<file path="src/rtl/frame_serializer_pkg.sv">
// Shared types and helpers for the frame serializer: FSM state encoding and counter sizing.
package frame_serializer_pkg;

   typedef enum logic [1:0] {
      StIdle  = 2'd0,
      StSync  = 2'd1,
      StShift = 2'd2,
      StGap   = 2'd3
   } state_e;

   // Bits needed to count 0..n-1, never less than one.
   function automatic int unsigned cnt_width(input int unsigned n);
      return (n > 1) ? $clog2(n) : 1;
   endfunction

endpackage

</file>
<file path="src/rtl/frame_serializer_word_hold_reg.sv">
// Single-entry holding register: captures a word on load, releases it on drain.
module word_hold_reg #(
   parameter int unsigned WIDTH = 8
) (
   input  logic             clk_i,
   input  logic             rst_i,
   input  logic             load_i,
   input  logic             drain_i,
   input  logic [WIDTH-1:0] data_i,
   output logic [WIDTH-1:0] data_o,
   output logic             full_o
);

   logic [WIDTH-1:0] data_q, data_d;
   logic             full_q, full_d;

   always_comb begin
      data_d = data_q;
      full_d = full_q;
      if (drain_i) begin
         full_d = 1'b0;
      end else if (load_i) begin
         full_d = 1'b1;
         data_d = data_i;
      end
   end

   always_ff @(posedge clk_i) begin
      if (rst_i) begin
         data_q <= '0;
         full_q <= 1'b0;
      end else begin
         data_q <= data_d;
         full_q <= full_d;
      end
   end

   assign data_o = data_q;
   assign full_o = full_q;

endmodule

</file>
<file path="src/rtl/frame_serializer.sv">
// Parallel-to-serial framer: one-cycle sync pulse, WIDTH data bits MSB-first, then an idle gap.
module frame_serializer
   import frame_serializer_pkg::*;
#(
   parameter int unsigned WIDTH      = 8,
   parameter int unsigned GAP        = 2,
   parameter logic        IDLE_LEVEL = 1'b0
) (
   input  logic             Clock,
   input  logic             R,
   input  logic [WIDTH-1:0] Din,
   input  logic             Load,
   output logic             Ready,
   output logic             S,
   output logic             I,
   output logic             Busy,
   output logic             Done
);

   localparam int unsigned    BitW    = cnt_width(WIDTH);
   localparam int unsigned    GapW    = cnt_width(GAP + 1);
   localparam logic [BitW-1:0] BitLast = BitW'(WIDTH - 1);
   localparam logic [GapW-1:0] GapLast = GapW'((GAP > 0) ? GAP - 1 : 0);

   state_e           state_q, state_d;
   logic [WIDTH-1:0] sreg_q, sreg_d;
   logic [BitW-1:0]  bit_cnt_q, bit_cnt_d;
   logic [GapW-1:0]  gap_cnt_q, gap_cnt_d;
   logic             s_q, s_d, i_q, i_d, busy_q, busy_d, done_q, done_d;

   logic             hold_full, drain, accept;
   logic [WIDTH-1:0] hold_data;

   // Ready depends only on hold state, so accept has no combinational loop through Ready.
   assign Ready  = ~hold_full;
   assign accept = Load & ~hold_full & ~R;

   word_hold_reg #(
      .WIDTH (WIDTH)
   ) u_hold (
      .clk_i   (Clock),
      .rst_i   (R),
      .load_i  (accept),
      .drain_i (drain),
      .data_i  (Din),
      .data_o  (hold_data),
      .full_o  (hold_full)
   );

   always_comb begin
      state_d   = state_q;
      sreg_d    = sreg_q;
      bit_cnt_d = bit_cnt_q;
      gap_cnt_d = gap_cnt_q;
      drain     = 1'b0;

      case (state_q)
         StIdle: begin
            if (hold_full) state_d = StSync;
         end
         StSync: begin
            state_d   = StShift;
            bit_cnt_d = '0;
         end
         StShift: begin
            sreg_d    = {sreg_q[WIDTH-2:0], 1'b0};
            bit_cnt_d = bit_cnt_q + 1'b1;
            if (bit_cnt_q == BitLast) begin
               bit_cnt_d = '0;
               gap_cnt_d = '0;
               if (GAP > 0) state_d = StGap;
               else         state_d = hold_full ? StSync : StIdle;
            end
         end
         StGap: begin
            gap_cnt_d = gap_cnt_q + 1'b1;
            if (gap_cnt_q == GapLast) begin
               gap_cnt_d = '0;
               state_d   = hold_full ? StSync : StIdle;
            end
         end
         default: state_d = StIdle;
      endcase

      // Every entry into SYNC pulls the queued word into the shifter.
      if (state_d == StSync) begin
         drain  = 1'b1;
         sreg_d = hold_data;
      end
   end

   // Outputs are registered from next-state values so they line up with the state they describe.
   always_comb begin
      s_d    = (state_d == StSync);
      busy_d = (state_d != StIdle);
      done_d = (state_d == StShift) && (bit_cnt_d == BitLast);
      case (state_d)
         StSync:  i_d = 1'b0;
         StShift: i_d = sreg_d[WIDTH-1];
         default: i_d = IDLE_LEVEL;
      endcase
   end

   always_ff @(posedge Clock) begin
      if (R) begin
         state_q   <= StIdle;
         sreg_q    <= '0;
         bit_cnt_q <= '0;
         gap_cnt_q <= '0;
         s_q       <= 1'b0;
         i_q       <= IDLE_LEVEL;
         busy_q    <= 1'b0;
         done_q    <= 1'b0;
      end else begin
         state_q   <= state_d;
         sreg_q    <= sreg_d;
         bit_cnt_q <= bit_cnt_d;
         gap_cnt_q <= gap_cnt_d;
         s_q       <= s_d;
         i_q       <= i_d;
         busy_q    <= busy_d;
         done_q    <= done_d;
      end
   end

   assign S    = s_q;
   assign I    = i_q;
   assign Busy = busy_q;
   assign Done = done_q;

endmodule

</file>
<file path="config.mk">
export PLATFORM = asap7
export DESIGN_NAME = frame_serializer
export DESIGN_NICKNAME = d
export VERILOG_FILES = /design/src/rtl/frame_serializer_pkg.sv /design/src/rtl/frame_serializer_word_hold_reg.sv /design/src/rtl/frame_serializer.sv
export SDC_FILE = /design/constraint.sdc
export NUM_CORES = 1
export LEC_CHECK = 0
export BUFFER_PORTS_ARGS = -buffer_cell BUFx2_ASAP7_75t_R
export CORE_ASPECT_RATIO = 0.5
export CORE_MARGIN = 1
export CORE_UTILIZATION = 57
export CORNER = TC
export CTS_CLUSTER_SIZE = 14
export DETAILED_ROUTE_END_ITERATION = 12
export HOLD_SLACK_MARGIN = 12.0
export PLACE_DENSITY_LB_ADDON = 0.15
export SYNTH_ARGS = -nofsm -noshare
export SYNTH_HDL_FRONTEND = slang
export SYNTH_SLANG_ARGS = --single-unit
</file>
<file path="constraint.sdc">
# times in ps, capacitances in fF
create_clock -name Clock -period 255 [get_ports Clock]
set_clock_uncertainty 10 [all_clocks]
set_input_delay 38.25 -clock Clock [delete_from_list [all_inputs] [get_ports Clock]]
set_output_delay 38.25 -clock Clock [all_outputs]
set_load 5 [all_outputs]
</file>
==> flow_metrics.py <==
metrics = {
    "run_status": {
        "status": "completed",
    },
    "sta": {
        "timing.fmax_mhz": 4080,
        "fin_ws_ps": 10.2,
        "fin_setup_tns_ps": 0,
        "rsz0062_at_grt": "false",
        "max_slew_margin": 0.749,
        "setup_viol": 0,
        "hold_violations": 0,
        "report.final.slew_viol_count": 0,
        "min_period_ps": 245,
        "tightest_slew_ps": 80.2,
        "fin_crit_sh": 0.960,
    },
    "global_routing": {
        "grt_pass1_wl_um": 552,
        "grt_use_m3": 0.135,
        "grt_usage": 0.0675,
        "grt-busiest-layer": "M2",
        "grt_remaining_overflow": 0,
        "use_m2": 0.149,
        "use_m4": 0.0320,
        "first_global_vias": 1293,
        "grt_max_degree": 17,
    },
    "pwr": {
        "combPwrFrac": 0.265,
        "power_density_nw_per_um2": 11800,
        "clkPwrFrac": 0.207,
        "swShare": 0.297,
        "power_mw": 0.280,
        "p_int_mw": 0.197,
        "seqPwrFrac": 0.528,
        "p_switching_mw": 0.0832,
        "ir_drop_uv": 2860,
        "leakage_nw": 21.0,
    },
    "die": {
        "fp.dieW_um": 10.5,
        "die-area_um2": 65.9,
        "rows": 15,
        "initial_core_util": 0.603,
        "fp.dieH_um": 6.26,
        "ioPinCount": 16,
        "fp.coreArea_um2": 34.3,
    },
    "clock_network": {
        "cts_resized": 0,
        "cts_root_buf": "BUFx2",
        "path_clk_slew_ps": 48,
        "cts_tree": "done",
        "insertion_delay_ps": 53,
        "cts-buffers-inserted": 3,
        "clockBufferDepth": 2,
        "htreeDepth": 1,
        "clkSinkCount": 28,
    },
    "detailed_routing": {
        "drcViolationCount": 0,
        "drtIter0Drc": 23,
        "via_per_inst": 6.42,
        "wl_per_cell_um": 1.53,
        "antenna_left": 0,
        "totalWireLength_um": 328,
        "firstDrtPassIters": 3,
        "vias": 1374,
    },
    "critical_path": {
        "arrival_ps": 275,
        "crit_chain": "BUFx6f -> NOR2x1 -> AO31x2 -> AND3x1 -> OA31x2",
        "reg2reg_setup_slack_ps": 10,
        "critPathMaxFanout": 12,
        "setup.worst_path.end_class": "flip-flop",
        "path_buf_inv": 1,
        "r2r-end": "sreg_q[1]$_SDFFE_PP0P_",
        "crit_slowest_cell": "DFFHQNx1",
        "rr_worst_depth": 5,
        "timing.rr.start": "state_q[0]$_SDFF_PP0_",
        "slowest_delay_ps": 77,
        "start_kind": "flip-flop",
        "critPathKind": "flip-flop to flip-flop",
        "cpLargestDelayFamily": "flip-flops",
        "worstPathRequired_ps": 285,
    },
    "logic_synthesis": {
        "yosys.cell_types.count": 28,
        "yosys_warnings": 1,
        "synth_nets": 165,
        "syn_area_um2": 20.7,
        "seq_area_frac_synth": 0.394,
        "synth_area_per_cell_um2": 0.134,
        "synthCells": 154,
        "yosys_register_bits": 28,
    },
    "run": {
        "maxCapViolCount": 0,
    },
    "final_layout": {
        "drive_gt1_frac": 0.446,
        "synthToLayoutAreaGrowth_pct": 14.6,
        "diodes": 0,
        "layout.nets": 196,
    },
    "placed_design": {
        "hpwl_um": 230,
        "place_congestion": 0.541,
        "dp_worst_setup_slack_ps": 14.4,
        "io_buffers": 15,
    },
    "hold_path": {
        "whs_path_depth": 4,
        "min_to": "state_q[0]$_SDFF_PP0_",
        "min-delay-start": "R",
        "hold_class": "primary input to flip-flop",
    },
}
power by group through the flow:
stage | clock network, mW | registers (mW) | logic [mW]
final | 0.0581 | 0.148 | 0.0742
after detailed placement | 0 | 0.154 | 0.0694
after global placement | 0 | 0.154 | 0.0693
after floorplan | 0 | 0.154 | 0.0599
after CTS | 0.0587 | 0.148 | 0.0724
after global routing | 0.0619 | 0.148 | 0.0777
cell usage after synthesis, drive strengths merged:
library cell / number / area, um^2
DFFHQN: 28 / 8.16
INV: 26 / 1.14
AND3: 16 / 1.40
NAND2: 15 / 1.37
OA211: 15 / 1.75
BUF: 9 / 0.977
AND2: 7 / 0.671
AND4: 6 / 0.627
OA21: 6 / 0.612
OA31: 6 / 1.31
AO21: 5 / 0.452
NOR2: 4 / 0.350
AO31: 3 / 0.700
AOI21: 2 / 0.233
AO32: 1 / 0.117
AOI211: 1 / 0.175
NOR3: 1 / 0.292
OR2: 1 / 0.117
OR3: 1 / 0.0875
XNOR2: 1 / 0.160
flip-flops by register name, indices dropped and copies added, names as in the netlist:
signal	count
sreg_q	8
u_hold.data_o	8
Busy	1
gap_cnt_q	2
bit_cnt_q	3
I	1
S	1
state_q	2
Done	1
u_hold.full_o	1
worst register-to-register path, stage delays in order, from the launching register on:
cell and delay, ps:
DFFHQNx1 77, BUFx6f 33, NOR2x1 16, AO31x2 36, AND3x1 32, OA31x2 29
per-stage QoR:
step                      area (um^2)   util  cells  hold WS [ps]
after global placement           22.4  0.653    197          46.4
after detailed placement         22.4  0.653    197          46.9
after global routing             23.7  0.691    214          12.4
after CTS                        23.6  0.686    212          12.7
final                            23.7  0.691    214          13.3
after floorplan                  20.7      -    154          23.0
how the worst max path moves through the flow:
stage                                     startpoint                endpoint  slack, ps  cells past startpoint
after CTS                      state_q[0]$_SDFF_PP0_  sreg_q[2]$_SDFFE_PP0P_         12                      5
after floorplan           u_hold.full_o$_SDFFE_PP0P_    sreg_q[7]$_SDFF_PP0_          5                      5
after global routing           state_q[0]$_SDFF_PP0_  sreg_q[1]$_SDFFE_PP0P_          4                      5
final                          state_q[0]$_SDFF_PP0_  sreg_q[1]$_SDFFE_PP0P_         10                      5
after detailed placement       state_q[0]$_SDFF_PP0_    sreg_q[7]$_SDFF_PP0_         14                      5
after global placement         state_q[0]$_SDFF_PP0_    sreg_q[7]$_SDFF_PP0_         17                      5
cell type report:
cell class	count	area (um^2)
Clock buffer	4	0.335
Fill cell	176	10.6
Inverter	26	1.14
Multi-Input combinational cell	91	10.4
Sequential cell	28	8.16
Tap cell	30	0.875
Timing Repair Buffer	35	2.80
cell families (layout without fill, tap and decap cells):
logic type / after synthesis / count (layout) / share of synthesized area
simple gates: 51 / 51 / 0.237
compound gates: 39 / 39 / 0.258
buf+inv: 35 / 65 / 0.102
flops: 28 / 28 / 0.394
xor+xnor: 1 / 1 / 0.00775
placed cells by master (no fill, tap or decap):
master | Yosys | layout
AO31x2 | 3 | 3
BUFx4f | 1 | 1
AND4x1 | 5 | 5
AND4x2 | 1 | 1
AND2x4 | 1 | 1
OA21x2 | 6 | 6
AO21x2 | 1 | 1
NAND2x2 | 1 | 1
AO21x1 | 4 | 4
NAND2x1 | 14 | 14
BUFx2 | 5 | 29
AND3x1 | 16 | 16
AOI211x1 | 1 | 1
OR2x4 | 1 | 1
BUFx3 | 1 | 7
AOI21x1 | 2 | 2
BUFx6f | 1 | 2
AO32x1 | 1 | 1
OA211x2 | 15 | 15
INVx1 | 26 | 26
DFFHQNx1 | 28 | 28
OA31x2 | 6 | 6
NOR2x1 | 4 | 4
AND2x2 | 6 | 6
OR3x1 | 1 | 1
XNOR2x2 | 1 | 1
NOR3x2 | 1 | 1
routing by layer:
layer / up-vias / routed length (um)
M7: - / 0
M5: 0 / 6
M1: 582 / -
M3: 72 / 150
M6: 0 / 0
M2: 713 / 138
M4: 7 / 32
what timing repair did:
action | in CTS | in global routing
setup buffers | 0 | 2
endpoints found under the setup margin | 0 | 1
hold buffers | 11 | 0
hold endpoints to repair | 10 | 0
(Power assumes the default switching activity.)
